===== config.mk =====
export PLATFORM = ihp-sg13g2
export DESIGN_NAME = alu_driver
export DESIGN_NICKNAME = d
export VERILOG_FILES = /design/src/rtl/alu_pkg.sv /design/src/rtl/alu_settle_counter.sv /design/src/rtl/alu_driver.sv
export SDC_FILE = /design/constraint.sdc
export NUM_CORES = 1
export LEC_CHECK = 0
export BUFFER_PORTS_ARGS = -buffer_cell sg13g2_buf_2
export CAP_MARGIN = 20
export CELL_PAD_IN_SITES_DETAIL_PLACEMENT = 1
export CELL_PAD_IN_SITES_GLOBAL_PLACEMENT = 2
export CORE_MARGIN = 22
export CORE_UTILIZATION = 33
export DETAILED_ROUTE_END_ITERATION = 7
export GPL_TIMING_DRIVEN = 0
export PLACE_DENSITY_LB_ADDON = 0.1
export SYNTH_ARGS = -nofsm -noshare
export SYNTH_HDL_FRONTEND = slang
export SYNTH_SLANG_ARGS = --single-unit

===== constraint.sdc =====
create_clock -name clk -period 3 [get_ports clk]
set_input_delay 0.3 -clock clk [delete_from_list [all_inputs] [get_ports clk]]
set_output_delay 0.3 -clock clk [all_outputs]
set_load 0.01 [all_outputs]

===== src/rtl/alu_pkg.sv =====
// Shared constants and types for the ALU requester-side driver.
package alu_pkg;

  // Interface widths of the combinational ALU.
  localparam int DATA_W = 32;
  localparam int CTRL_W = 4;
  localparam int FLAG_W = 3;

  // Highest control code the ALU implements; anything above is refused.
  localparam logic [CTRL_W-1:0] MAX_OP = 4'd14;

  // Bit positions inside the ALU flag vector.
  localparam int FLAG_Z_BIT = 0;
  localparam int FLAG_N_BIT = 1;
  localparam int FLAG_C_BIT = 2;

  // Driver control states.
  typedef enum logic [1:0] {
    ST_IDLE  = 2'd0,
    ST_ISSUE = 2'd1,
    ST_RESP  = 2'd2
  } state_e;

endpackage


===== src/rtl/alu_settle_counter.sv =====
// Loadable down-counter used to time how long ALU inputs are held before
// the result is captured. Saturates at zero.
module alu_settle_counter #(
  parameter int W = 1
) (
  input  logic         clk,
  input  logic         rst,
  input  logic         load,
  input  logic [W-1:0] load_val,
  input  logic         dec,
  output logic         zero
);

  logic [W-1:0] count_d;
  logic [W-1:0] count_q;

  // Next count: load wins over decrement; hold at zero.
  always_comb begin
    count_d = count_q;
    if (load) begin
      count_d = load_val;
    end else if (dec && (count_q != {W{1'b0}})) begin
      count_d = count_q - W'(1);
    end else begin
      count_d = count_q;
    end
  end

  // Count register.
  always_ff @(posedge clk or posedge rst) begin
    if (rst) begin
      count_q <= {W{1'b0}};
    end else begin
      count_q <= count_d;
    end
  end

  assign zero = (count_q == {W{1'b0}});

endmodule


===== src/rtl/alu_driver.sv =====
// Requester-side driver for a combinational 32-bit ALU: accepts a request,
// holds operands for a settle time, captures result/flags and returns them.
module alu_driver #(
  parameter int                   DATA_W = alu_pkg::DATA_W,
  parameter int                   CTRL_W = alu_pkg::CTRL_W,
  parameter int                   FLAG_W = alu_pkg::FLAG_W,
  parameter logic [CTRL_W-1:0]    MAX_OP = alu_pkg::MAX_OP,
  parameter int                   SETTLE = 1,
  parameter int                   CNT_W  = 16
) (
  input  logic              clk,
  input  logic              rst,
  input  logic              req_valid,
  output logic              req_ready,
  input  logic [CTRL_W-1:0] req_op,
  input  logic [DATA_W-1:0] req_a,
  input  logic [DATA_W-1:0] req_b,
  output logic [DATA_W-1:0] alu_rega,
  output logic [DATA_W-1:0] alu_regb,
  output logic [CTRL_W-1:0] alu_ctrl_s,
  input  logic [DATA_W-1:0] alu_result,
  input  logic [FLAG_W-1:0] alu_flags,
  output logic              rsp_valid,
  input  logic              rsp_ready,
  output logic [DATA_W-1:0] rsp_result,
  output logic [FLAG_W-1:0] rsp_flags,
  output logic              rsp_err,
  input  logic              sticky_clr,
  output logic [FLAG_W-1:0] sticky_flags,
  output logic [CNT_W-1:0]  op_count
);
  import alu_pkg::*;

  // SETTLE-1 must fit; a 1-bit counter covers SETTLE=1.
  localparam int CW = (SETTLE > 1) ? $clog2(SETTLE) : 1;

  state_e            state_d, state_q;
  logic [DATA_W-1:0] rega_d, rega_q, regb_d, regb_q;
  logic [CTRL_W-1:0] ctrl_d, ctrl_q;
  logic [DATA_W-1:0] result_d, result_q;
  logic [FLAG_W-1:0] flags_d, flags_q;
  logic              err_d, err_q;
  logic [FLAG_W-1:0] sticky_d, sticky_q;
  logic [CNT_W-1:0]  count_d, count_q;
  logic              req_ready_d, req_ready_q;
  logic              rsp_valid_d, rsp_valid_q;
  logic              cnt_load_s, cnt_dec_s, cnt_zero_s;
  logic [FLAG_W-1:0] sticky_base_s;

  alu_settle_counter #(.W(CW)) u_settle (
    .clk      (clk),
    .rst      (rst),
    .load     (cnt_load_s),
    .load_val (CW'(SETTLE - 1)),
    .dec      (cnt_dec_s),
    .zero     (cnt_zero_s)
  );

  // Next-state and datapath: everything holds unless the current state acts.
  always_comb begin
    state_d    = state_q;
    rega_d     = rega_q;
    regb_d     = regb_q;
    ctrl_d     = ctrl_q;
    result_d   = result_q;
    flags_d    = flags_q;
    err_d      = err_q;
    count_d    = count_q;
    cnt_load_s = 1'b0;
    cnt_dec_s  = 1'b0;
    // A clear in the capture cycle is applied before the new flags are ORed.
    sticky_base_s = sticky_clr ? {FLAG_W{1'b0}} : sticky_q;
    sticky_d      = sticky_base_s;
    case (state_q)
      ST_IDLE: begin
        if (req_valid) begin
          if (req_op <= MAX_OP) begin
            rega_d     = req_a;
            regb_d     = req_b;
            ctrl_d     = req_op;
            cnt_load_s = 1'b1;
            state_d    = ST_ISSUE;
          end else begin
            result_d = {DATA_W{1'b0}};
            flags_d  = {FLAG_W{1'b0}};
            err_d    = 1'b1;
            state_d  = ST_RESP;
          end
        end else begin
          state_d = ST_IDLE;
        end
      end
      ST_ISSUE: begin
        if (cnt_zero_s) begin
          result_d = alu_result;
          flags_d  = alu_flags;
          err_d    = 1'b0;
          sticky_d = sticky_base_s | alu_flags;
          state_d  = ST_RESP;
        end else begin
          cnt_dec_s = 1'b1;
        end
      end
      ST_RESP: begin
        if (rsp_ready) begin
          state_d = ST_IDLE;
          if (!err_q) begin
            count_d = count_q + CNT_W'(1);
          end else begin
            count_d = count_q;
          end
        end else begin
          state_d = ST_RESP;
        end
      end
      default: begin
        state_d = ST_IDLE;
      end
    endcase
    // Handshake outputs are registered copies of the upcoming state.
    req_ready_d = (state_d == ST_IDLE);
    rsp_valid_d = (state_d == ST_RESP);
  end

  // State and output registers; reset drops any request or response in flight.
  always_ff @(posedge clk or posedge rst) begin
    if (rst) begin
      state_q     <= ST_IDLE;
      rega_q      <= {DATA_W{1'b0}};
      regb_q      <= {DATA_W{1'b0}};
      ctrl_q      <= {CTRL_W{1'b0}};
      result_q    <= {DATA_W{1'b0}};
      flags_q     <= {FLAG_W{1'b0}};
      err_q       <= 1'b0;
      sticky_q    <= {FLAG_W{1'b0}};
      count_q     <= {CNT_W{1'b0}};
      req_ready_q <= 1'b1;
      rsp_valid_q <= 1'b0;
    end else begin
      state_q     <= state_d;
      rega_q      <= rega_d;
      regb_q      <= regb_d;
      ctrl_q      <= ctrl_d;
      result_q    <= result_d;
      flags_q     <= flags_d;
      err_q       <= err_d;
      sticky_q    <= sticky_d;
      count_q     <= count_d;
      req_ready_q <= req_ready_d;
      rsp_valid_q <= rsp_valid_d;
    end
  end

  assign req_ready    = req_ready_q;
  assign alu_rega     = rega_q;
  assign alu_regb     = regb_q;
  assign alu_ctrl_s   = ctrl_q;
  assign rsp_valid    = rsp_valid_q;
  assign rsp_result   = result_q;
  assign rsp_flags    = flags_q;
  assign rsp_err      = err_q;
  assign sticky_flags = sticky_q;
  assign op_count     = count_q;

endmodule

# == Yosys cells after proc, flatten, opt, wreduce, memory -nomap -nowiden ==
# Index checks and enable logic that the tools add are counted.
# word_totals
regBits,128
inputBits,108
# classes
add_sub_neg,2
magnitude_cmp,1
eq_ne,6
n_mux,27
bitwise_logic,2
n_reduce_logical,8
# ops
operator,count
2-to-1 mux 32 bit,3
case mux 32 bit (2 select lines),1
2-to-1 mux 3 bit,6
adder 16 x 1 -> 16 bit (second input constant),1
2-to-1 mux 1 bit,10
2-to-1 mux 2 bit,4
inequality test 2 bit (second input constant),3
case mux 2 bit (3 select lines),1
case mux 3 bit (2 select lines),1
AND reduction 3 bit,2
== test 2 bit (second input constant),2
<= comparator 4 bit (second input constant),1
zero test 2 bit,2
AND reduction 4 bit,1
nonzero test 2 bit,2
OR 3 bit,1
== test 2 x 1 -> 1 bit (second input constant),1
case mux 1 bit (2 select lines),1
logical AND 1 bit,1
inverter 1 bit,1
subtractor 1 bit (second input constant),1

# == Depth between registers and ports, before layout ==
# Gate-level depths: netlist of run 1.
# depth
depth_word,5
mapped_depth,6

# == By module ==
# From an unflattened synthesis of run 1, not the netlist that was laid out.
# unflattened
cells_unflattened,364
area_unflattened_um2,9131.8
# modules_own_cells
mod,n_inst,cells_each,area_each_um2,seq_area_each_um2
alu_driver,1,358,9046.6,6172.6
alu_settle_counter,1,6,85.3,49.0

# == Least setup slack after synthesis of run 1 ==
# OpenSTA, ideal clock, no wires.
# synth_timing
path_type,in2reg
startpoint,input req_op[0]
endpoint,"register flags_q[0], in the netlist rsp_flags[0]"
arrival_time_ns,0.976
slack_ns,1.905
cell_stages,5
path_cell_list,nand4_1 -> nor3_2 -> a21oi_2 -> buf_8 -> a21o_1
# synth_via
elab_chain_len,3
# synth_rtl
element,line_no,rtl
"start, declared",alu_driver.sv:15,"input logic [CTRL_W-1:0] req_op,"
<= comparator 4 bit,alu_driver.sv:77,if (req_op <= MAX_OP) begin
inequality test 2 bit (no line),--,
AND reduction 4 bit (no line),--,
"end signal, assigned",alu_driver.sv:133,flags_q <= {FLAG_W{1'b0}};
"end signal, assigned",alu_driver.sv:145,flags_q <= flags_d;
"end, declared",alu_driver.sv:41,"logic [FLAG_W-1:0] flags_d, flags_q;"
# Every way passes these cells.
# A chain may end at the register's enable or synchronous reset.

==> flow_summary_export.csv, run 1 <==
group,metric,value,unit
synthesis,yosys_most_used_dff,"dfrbpq_1",
floorplanning,die_area,0.0447,mm²
setup_path,cp.required,3.25,ns
place,place.gp.congestion,0.597,
clock_tree,clkTransAtPathRegs,0.02,ns
detailed_routing,wl_per_cell,34.8,µm
clock_tree,cts.htree.levels,5,
global_routing,grt_pass1_wl,34.8,mm
place,portBuffers,232,
sta,setup_violations,0,
synthesis,post-synth-top-area-cell,"dfrbpq_1",
synthesis,synth_common_cells,"dfrbpq_1, mux2_1, a21o_1, and2_1, inv_1",
setup_path,cp_common_cell,"buf_1",
hold_path,hold_path.class,"in -> reg",
sta,tightest_slew,0.292,ns
clock_tree,cts_hold_buffers,0,
global_routing,antenna_found_initial,0,
sta,period_share,48.6,%
detailed_routing,vias_per_cell,5.46,
floorplanning,die_h,211,µm
sta,finalMaxSlewViolations,0,
layout,diodes,0,
setup_path,crit_arrival,1.70,ns
synthesis,ys_ff_latch,127,
floorplanning,ios,233,
setup_path,slowest_delay,0.24,ns
sta,skew,0.00372,ns
power_and_ir_drop,powerDensity,562,mW/mm²
floorplanning,core-area,0.0278,mm²
layout,area_growth,41.9,%
detailed_routing,drtIter0Drc,99,
setup_path,crit_fanout,8,
synthesis,yosysTopAreaCellShare,67.3,%
synthesis,synth.most_common_cell,"dfrbpq_1",
power_and_ir_drop,vdd_ir_drop_max,5.12,mV
sta,max-slew-margin-rel,88.3,%
clock_tree,cts.sinks,127,
clock_tree,cts-root-buf,"buf_8",
clock_tree,cts_setup_buffers,0,
run_status,status,"complete, but fails checks",
setup_path,start_kind,"flop",
synthesis,synthCells,363,
floorplanning,die_x,211,µm
layout,final_core_util,47.2,%
sta,hold_viol,0,
setup_path,critical_path.top_delay_family,"buffers and inverters",
place,hpwl,19.1,mm
floorplanning,nWellTaps,0,
floorplanning,num_rows,44,
layout,final-seq-area,0.00622,mm²
synthesis,synth.distinct_cells,29,
setup_path,crit_type,"reg -> reg",
setup_path,path_cells,"buf_1, nand2b_1, nor2_2, a21oi_2, buf_8, buf_1, a21o_1",
power_and_ir_drop,leakage,0.974,µW
clock_tree,cts_buffer_depth,3,
global_routing,grt_overflow,0,
synthesis,syn-cell-area,0.00924,mm²
layout,drive_gt1_share,43.9,%
setup_path,crit_buf_inv,3,
synthesis,synth_area_leaders,"dfrbpq_1, mux2_1, a21o_1, and2_1, xnor2_1",
run_status,failed_checks,"max-fanout violations",
place,dp_cells,631,
clock_tree,clk_latency,0.37,ns
detailed_routing,drcViolationCount,0,
clock_tree,numCtsBuffers,49,
layout,nets,790,
sta,min_period,1.46,ns
clock_tree,cts_resized,0,
layout,multiInputGateArea,0.00271,mm²
synthesis,synth_warnings,1,
sta,clock.fmax,686,MHz
layout,layout.cells.non_filler,681,
setup_path,end_kind,"flop",
clock_tree,cts_tree,"done",
global_routing,grt_start_max_net_pins,17,
synthesis,yosysSeqAreaShare,67.3,%
sta,drv_fanout,1,
synthesis,synth_nets,471,
global_routing,grt.total_usage,7.22,%
detailed_routing,drt-total-wl,23.7,mm
sta,rsz0062_at_grt,"no",
floorplanning,initial_utilization,33.3,%
detailed_routing,vias,3719,
detailed_routing,firstDrtPassIters,4,
detailed_routing,drtAntennaViolNets,0,
setup_path,critPathSlowestCell,"a21oi_2",
synthesis,synth.avg_cell_area,25.5,µm²
run,drv_cap,0,
layout,fillCellCount,1772,
global_routing,grt_pass1_vias,4423,
[cells by family (layout without fill, tap and decap cells)]
logic type,Yosys count,count (layout),share of synthesized area [%]
buffers and inverters,32,350,3.38
AND/OR/NAND/NOR,74,74,7.64
AO/OA/AOI/OAI,48,48,6.18
XOR/XNOR,16,16,2.51
flip-flops,127,127,67.3
multiplexers,66,66,13.0
[metal layers]
metal | up-vias | GRT usage, % | wire length, µm
Metal1 | 1987 | - | -
Metal2 | 1716 | 17.0 | 12200
Metal4 | 0 | 0.0897 | 172
Metal5 | - | 0 | 0
Metal3 | 16 | 12.3 | 11300
[worst register-to-register path, delay by kind of cell (launching register included)]
family | cells | stage delay, ns
buffers and inverters | 3 | 0.48
flip-flops | 1 | 0.19
AO/OA/AOI/OAI | 2 | 0.39
AND/OR/NAND/NOR | 2 | 0.27
[report_power, final]
group	switching [µW]	total [µW]	internal, µW
clock network	622	2200	1580
registers	248	3540	3290
logic	724	1630	908
total	1590	7370	5770
[path summary, 6_finish.rpt]
check / cells past startpoint / to / slack (ns) / from
setup / recovery: 7 / rsp_result[4]$_DFFE_PP0P_ / 1.54 / rsp_valid$_DFF_PP0_
setup reg to reg: 7 / rsp_result[4]$_DFFE_PP0P_ / 1.54 / rsp_valid$_DFF_PP0_
hold / removal: 2 / rsp_valid$_DFF_PP0_ / 0.09 / rsp_ready
min in group asynchronous: 4 / sticky_flags[1]$_DFF_PP0_ / 0.48 / rst
max in group asynchronous: 6 / rsp_result[19]$_DFFE_PP0P_ / 1.93 / rst
hold reg to reg: 1 / op_count[15]$_DFFE_PP0P_ / 0.28 / op_count[15]$_DFFE_PP0P_
[placed cells by master, fill, tap and decap left out, types with 5 or more instances in the layout]
cell,count
nor3_1,6
mux2_1,66
a21o_1,35
buf_16,16
dfrbpq_1,127
o21ai_1,9
nand2_1,9
buf_4,8
buf_8,36
and2_1,35
inv_1,18
buf_2,234
nand2b_1,6
buf_1,38
nand4_1,5
xor2_1,6
xnor2_1,10
[state kept, by name, summed over array words and instances, names as in the netlist]
signal	cells
alu_ctrl_s	4
alu_rega	32
alu_regb	32
op_count	16
req_ready	1
rsp_err	1
rsp_flags	3
rsp_result	32
rsp_valid	1
state_q	1
sticky_flags	3
u_settle.count_q	1
[per-stage QoR]
step	setup slack, ns	TNS (ns)	area (µm²)	hold slack [ns]	power [µW]
6_report	1.54	0	13100	0.0912	7370
5_1_grt	1.36	0	13100	0.0683	7720
4_1_cts	1.48	0	13100	0.0738	7470
3_5_place_dp	1.41	0	11600	0.269	5240
3_3_place_gp	-0.599	-71.85	11300	0.274	5180
2_1_floorplan	0.320	0	9240	0.281	4350
[cell type report]
type	count	share of cell area, %
flip-flops and latches	127	47.4
multi-input cells	204	20.6
repair buffers	268	18.0
clock buffers	49	11.5
plain buffers	15	1.67
inverters	17	0.705
clock inverters	1	0.0415
Power figures use the tool's default switching activity.
==> inputs of run 2 (changes only) <==
--- a/config.mk
+++ b/config.mk
@@ -10,7 +10,7 @@
 export CELL_PAD_IN_SITES_DETAIL_PLACEMENT = 1
 export CELL_PAD_IN_SITES_GLOBAL_PLACEMENT = 2
 export CORE_MARGIN = 22
-export CORE_UTILIZATION = 33
+export CORE_UTILIZATION = 30
 export DETAILED_ROUTE_END_ITERATION = 7
 export GPL_TIMING_DRIVEN = 0
 export PLACE_DENSITY_LB_ADDON = 0.1
==> constraint.sdc (replaced) <==
create_clock -name clk -period 1.3 [get_ports clk]
set_input_delay 0.13 -clock clk [delete_from_list [all_inputs] [get_ports clk]]
set_output_delay 0.13 -clock clk [all_outputs]
set_load 0.01 [all_outputs]
==> flow_summary_export.csv, run 2 (synthesis results as in run 1) <==
group,metric,value,unit
setup_path,start_kind,"flop",
sta,hold_viol,0,
detailed_routing,drtIter0Drc,84,
detailed_routing,wl_metal2,14.6,mm
place,place_ws,-0.195,ns
sta,tightest_slew,0.245,ns
place,place.gp.congestion,0.598,
sta,drv_fanout,1,
clock_tree,clk_latency,0.37,ns
sta,period_share,94.4,%
layout,layout.cells.non_filler,799,
run,drv_cap,0,
floorplanning,initial_utilization,30.3,%
detailed_routing,firstDrtPassIters,4,
layout,area_growth,62.7,%
global_routing,grt_pass1_vias,4932,
floorplanning,die_area,0.0482,mm²
clock_tree,clkTransAtPathRegs,0.03,ns
sta,rsz0062_at_grt,"no",
detailed_routing,drcViolationCount,0,
sta,finalMaxSlewViolations,0,
setup_path,crit_arrival,1.47,ns
sta,skew,0.00392,ns
setup_path,end_kind,"flop",
global_routing,antenna_found_initial,0,
detailed_routing,vias_per_cell,5.29,
global_routing,grt_start_max_net_pins,17,
floorplanning,die_x,220,µm
power_and_ir_drop,powerDensity,1160,mW/mm²
run_status,failed_checks,"max-fanout violations",
setup_path,crit_fanout,8,
layout,drive_gt1_share,40.3,%
global_routing,grt.total_usage,7.47,%
detailed_routing,drt-total-wl,26.6,mm
hold_path,hold_path.class,"in -> async",
run_status,status,"complete, but fails checks",
floorplanning,ios,233,
detailed_routing,drtAntennaViolNets,0,
layout,diodes,0,
floorplanning,core-area,0.0305,mm²
setup_path,cp.required,1.54,ns
layout,multiInputGateArea,0.00272,mm²
setup_path,crit_type,"reg -> reg",
place,portBuffers,232,
detailed_routing,vias,4224,
layout,fillCellCount,1903,
layout,nets,908,
sta,min_period,1.23,ns
detailed_routing,metal3_length,12.0,mm
floorplanning,die_h,220,µm
clock_tree,numCtsBuffers,49,
floorplanning,nWellTaps,0,
global_routing,grt_pass1_wl,39.1,mm
detailed_routing,wl_per_cell,33.3,µm
place,dp_cells,632,
sta,clock.fmax,815,MHz
place,hpwl,19.6,mm
clock_tree,cts.sinks,127,
clock_tree,cts_tree,"done",
clock_tree,cts.htree.levels,5,
detailed_routing,metal4_length,81,µm
sta,max-slew-margin-rel,90.2,%
global_routing,grt_overflow,0,
power_and_ir_drop,vdd_ir_drop_max,12.2,mV
layout,final-seq-area,0.00623,mm²
layout,layout_commonest_cell,"buf_2",
floorplanning,num_rows,46,
clock_tree,cts-root-buf,"buf_8",
clock_tree,cts_buffer_depth,3,
sta,fin_ws,0.0723,ns
sta,setup_violations,0,
layout,final_cell_mix,"buf_2, dfrbpq_1, dlygate4sd3_1, mux2_1, buf_8",
power_and_ir_drop,leakage,1.05,µW
[run 2: metrics by stage]
step / cell area (µm²) / total power (µW) / hold WS (ns) / TNS (ns) / util [%]
floorplan: 9250 / 10000 / 0.212 / 0 / -
global placement: 11400 / 11900 / 0.271 / 0 / 37.3
detailed placement: 11600 / 12100 / 0.270 / -12.78 / 38.1
CTS: 15000 / 17500 / 0.124 / -0.00209 / 49.2
global route: 15000 / 18200 / 0.154 / 0 / 49.4
finish: 15000 / 17400 / 0.166 / 0 / 49.4
[run 2: area by class of cell]
class | count | area share [%]
Inverter | 17 | 0.652
Clock buffer | 49 | 10.0
Multi-Input combinational cell | 204 | 18.1
Sequential cell | 127 | 41.4
Buffer | 15 | 1.46
Clock inverter | 1 | 0.0362
Timing Repair Buffer | 386 | 28.3
[run 2: path summary, 6_finish.rpt]
check / startpoint / end / slack [ns] / depth (start not counted)
setup / recovery: op_count[0]$_DFFE_PP0P_ / op_count[13]$_DFFE_PP0P_ / 0.07 / 7
hold / removal: rst / alu_rega[9]$_DFFE_PP0P_ / 0.17 / 3
setup reg to reg: op_count[0]$_DFFE_PP0P_ / op_count[13]$_DFFE_PP0P_ / 0.07 / 7
hold reg to reg: op_count[15]$_DFFE_PP0P_ / op_count[15]$_DFFE_PP0P_ / 0.27 / 1
max in group asynchronous: rst / alu_rega[31]$_DFFE_PP0P_ / 0.57 / 5
min in group clk: req_op[2] / rsp_err$_DFFE_PP0P_ / 0.17 / 5
[run 2: timing repair]
| item | 4_1_cts | 5_1_grt |
|---|---|---|
| setup buffers | 9 | 1 |
| hold buffers | 107 | 0 |
| cloned | 0 | 0 |
| setup endpoints to repair | 92 | 76 |
| pin swaps | 2 | 4 |
| resized for setup | 8 | 13 |
| hold endpoints to repair | 107 | 0 |
[run 2: where the power goes]
group	internal, µW	switching [µW]	total, µW
Combinational	2380	1790	4160
Sequential	7590	600	8190
Clock	3640	1430	5070
Total	13600	3810	17400
[run 2: critical path: stages, from the launching register on]
cell and delay, ns:
dfrbpq_2 0.21, and4_1 0.19, nand4_1 0.12, buf_2 0.11
buf_4 0.08, buf_4 0.10, nor4_2 0.16, xor2_1 0.14
[run 2: metal layers]
metal	up-vias	GRT usage, %	part of all wire, %
Metal2	1989	18.5	55
Metal4	0	0	0.30
Metal1	2217	-	-
Metal3	18	12.1	45
Metal5	-	0	0
==> inputs of run 3 (changes only) <==
--- a/config.mk
+++ b/config.mk
@@ -7,13 +7,11 @@
 export LEC_CHECK = 0
 export BUFFER_PORTS_ARGS = -buffer_cell sg13g2_buf_2
 export CAP_MARGIN = 20
-export CELL_PAD_IN_SITES_DETAIL_PLACEMENT = 1
-export CELL_PAD_IN_SITES_GLOBAL_PLACEMENT = 2
 export CORE_MARGIN = 22
-export CORE_UTILIZATION = 30
+export CORE_UTILIZATION = 33
+export CTS_BUF_LIST = sg13g2_buf_4 sg13g2_buf_8
 export DETAILED_ROUTE_END_ITERATION = 7
 export GPL_TIMING_DRIVEN = 0
-export PLACE_DENSITY_LB_ADDON = 0.1
 export SYNTH_ARGS = -nofsm -noshare
 export SYNTH_HDL_FRONTEND = slang
 export SYNTH_SLANG_ARGS = --single-unit
==> flow_summary_export.csv, run 3 (synthesis results as in run 1) <==
group,metric,value,unit
hold_path,hold_path.class,"in -> reg",
clock_tree,cts_buffer_depth,3,
run,drv_cap,0,
setup_path,crit_fanout,8,
detailed_routing,wl_per_cell,31.9,µm
layout,final-seq-area,0.00622,mm²
sta,rsz0062_at_grt,"no",
sta,clock.fmax,827,MHz
layout,drive_gt1_share,44.3,%
layout,nets,832,
power_and_ir_drop,powerDensity,1200,mW/mm²
setup_path,cp.required,1.48,ns
clock_tree,cts.sinks,127,
clock_tree,cts-root-buf,"buf_8",
power_and_ir_drop,pwr-share-comb,24.2,%
sta,min_period,1.21,ns
sta,hold_viol,0,
floorplanning,die_h,211,µm
power_and_ir_drop,vdd_ir_drop_max,12.9,mV
sta,finalMaxSlewViolations,0,
place,hpwl,18.0,mm
layout,post-route-cell-area,0.0134,mm²
power_and_ir_drop,report.power.total,16100,µW
detailed_routing,vias_per_cell,5.40,
setup_path,ff2ff_setup_slack,0.09,ns
clock_tree,numCtsBuffers,49,
detailed_routing,drcViolationCount,0,
floorplanning,core-area,0.0278,mm²
power_and_ir_drop,internal-power,12600,µW
setup_path,reg2reg_from,"rsp_valid$_DFF_PP0_",
floorplanning,ios,233,
detailed_routing,drtAntennaViolNets,0,
setup_path,crit_arrival,1.39,ns
sta,period_share,93.0,%
power_and_ir_drop,switching_share,21.9,%
detailed_routing,vias,3905,
sta,tns,0,ns
global_routing,grt_start_max_net_pins,17,
setup_path,crit_type,"reg -> reg",
global_routing,grt.total_usage,6.79,%
layout,multiInputGateArea,0.00273,mm²
place,place.gp.congestion,0.615,
floorplanning,num_rows,44,
sta,holdWs,0.0236,ns
detailed_routing,drtIter0Drc,86,
layout,layout_commonest_cell,"buf_2",
power_and_ir_drop,power_frac_clock,25.0,%
layout,fillCellCount,1531,
power_and_ir_drop,leakage,1.02,µW
place,portBuffers,232,
setup_path,rr_worst_depth,7,
power_and_ir_drop,p_sw,3520,µW
clock_tree,cts.htree.levels,5,
setup_path,end_kind,"flop",
detailed_routing,firstDrtPassIters,4,
clock_tree,clkTransAtPathRegs,0.02,ns
detailed_routing,wl_metal2,12.2,mm
floorplanning,initial_utilization,33.3,%
run_status,failed_checks,"max-fanout violations",
setup_path,reg2reg_to,"alu_regb[6]$_DFFE_PP0P_",
setup_path,endpoint,"alu_regb[6]$_DFFE_PP0P_",
global_routing,grt_pass1_wl,33.3,mm
floorplanning,die_area,0.0447,mm²
sta,drv_fanout,1,
global_routing,grt_pass1_vias,4376,
sta,tightest_slew,0.252,ns
layout,diodes,0,
setup_path,startpoint,"rsp_valid$_DFF_PP0_",
clock_tree,cts_tree,"done",
power_and_ir_drop,p_seq_share,50.8,%
run_status,status,"complete, but fails checks",
floorplanning,nWellTaps,0,
detailed_routing,metal3_length,10.8,mm
layout,final_cell_mix,"buf_2, dfrbpq_1, mux2_1, buf_8",
detailed_routing,metal4_length,51,µm
hold_path,min_from,"req_b[29]",
clock_tree,clk_latency,0.30,ns
layout,area_growth,45.5,%
sta,setup_violations,0,
setup_path,start_kind,"flop",
detailed_routing,drt-total-wl,23.1,mm
sta,skew,0.00523,ns
global_routing,grt_overflow,0,
floorplanning,die_x,211,µm
place,placed_cell_area,0.0116,mm²
global_routing,antenna_found_initial,0,
sta,max-slew-margin-rel,90.0,%
-- run 3: changes by cell type in the layout (fill, tap and decap cells not counted), sizes merged --
cell         previous run  this run
dlygate4sd3           107        31
-- run 3: worst max-delay path, cell delays in order, from the launching register on --
cell	delay, ns
dfrbpq_1	0.17
buf_4	0.09
nor3_2	0.17
nand2_1	0.09
buf_2	0.14
buf_4	0.11
buf_2	0.14
mux2_1	0.17
-- run 3: how the worst min path moves through the flow --
stage / end / slack [ns] / depth (start not counted)
2_1_floorplan: req_ready$_DFF_PP1_ / 0.21 / 1
3_3_place_gp: op_count[15]$_DFFE_PP0P_ / 0.27 / 1
3_5_place_dp: op_count[15]$_DFFE_PP0P_ / 0.27 / 1
4_1_cts: alu_rega[0]$_DFFE_PP0P_ / 0.0003 / 2
5_1_grt: alu_regb[27]$_DFFE_PP0P_ / 0.0002 / 2
6_report: alu_regb[29]$_DFFE_PP0P_ / 0.02 / 2
-- run 3: area by class of cell --
type | instances | area share [%]
repair buffers | 310 | 22.4
plain buffers | 15 | 1.63
clock buffers | 49 | 8.60
flip-flops and latches | 127 | 46.3
multi-input cells | 204 | 20.3
inverters | 17 | 0.729
clock inverters | 1 | 0.0405
-- run 3: power groups by stage --
stage | Clock [µW] | Sequential (µW) | Combinational [µW]
after CTS | 4080 | 8190 | 3890
after detailed placement | 0 | 8190 | 3850
after floorplan | 0 | 8440 | 1570
after global routing | 4280 | 8310 | 4250
after global placement | 0 | 8180 | 3670
final | 4020 | 8170 | 3890
-- run 3: timing repair --
item	CTS	global route
resized for setup	7	13
pin swaps	2	3
endpoints found under the setup margin	96	74
endpoints found under the hold margin	9	23
setup buffers	7	1
hold buffers	8	23
-- run 3: metal layers --
metal   global-route usage [%]  part of all wire, %
Metal5                       0                    0
Metal4                       0                 0.22
Metal3                    11.7                   47
Metal2                    15.9                   53
-- run 3: stage by stage --
| step | util, % | cells | setup slack, ns |
|---|---|---|---|
| after detailed placement | 41.9 | 634 | -0.248 |
| final | 48.4 | 723 | 0.0909 |
| after floorplan | - | 363 | 0.249 |
| after global routing | 48.4 | 723 | 0.00897 |
| after CTS | 46.9 | 699 | 0.00685 |
| after global placement | 40.9 | 595 | 0.0528 |
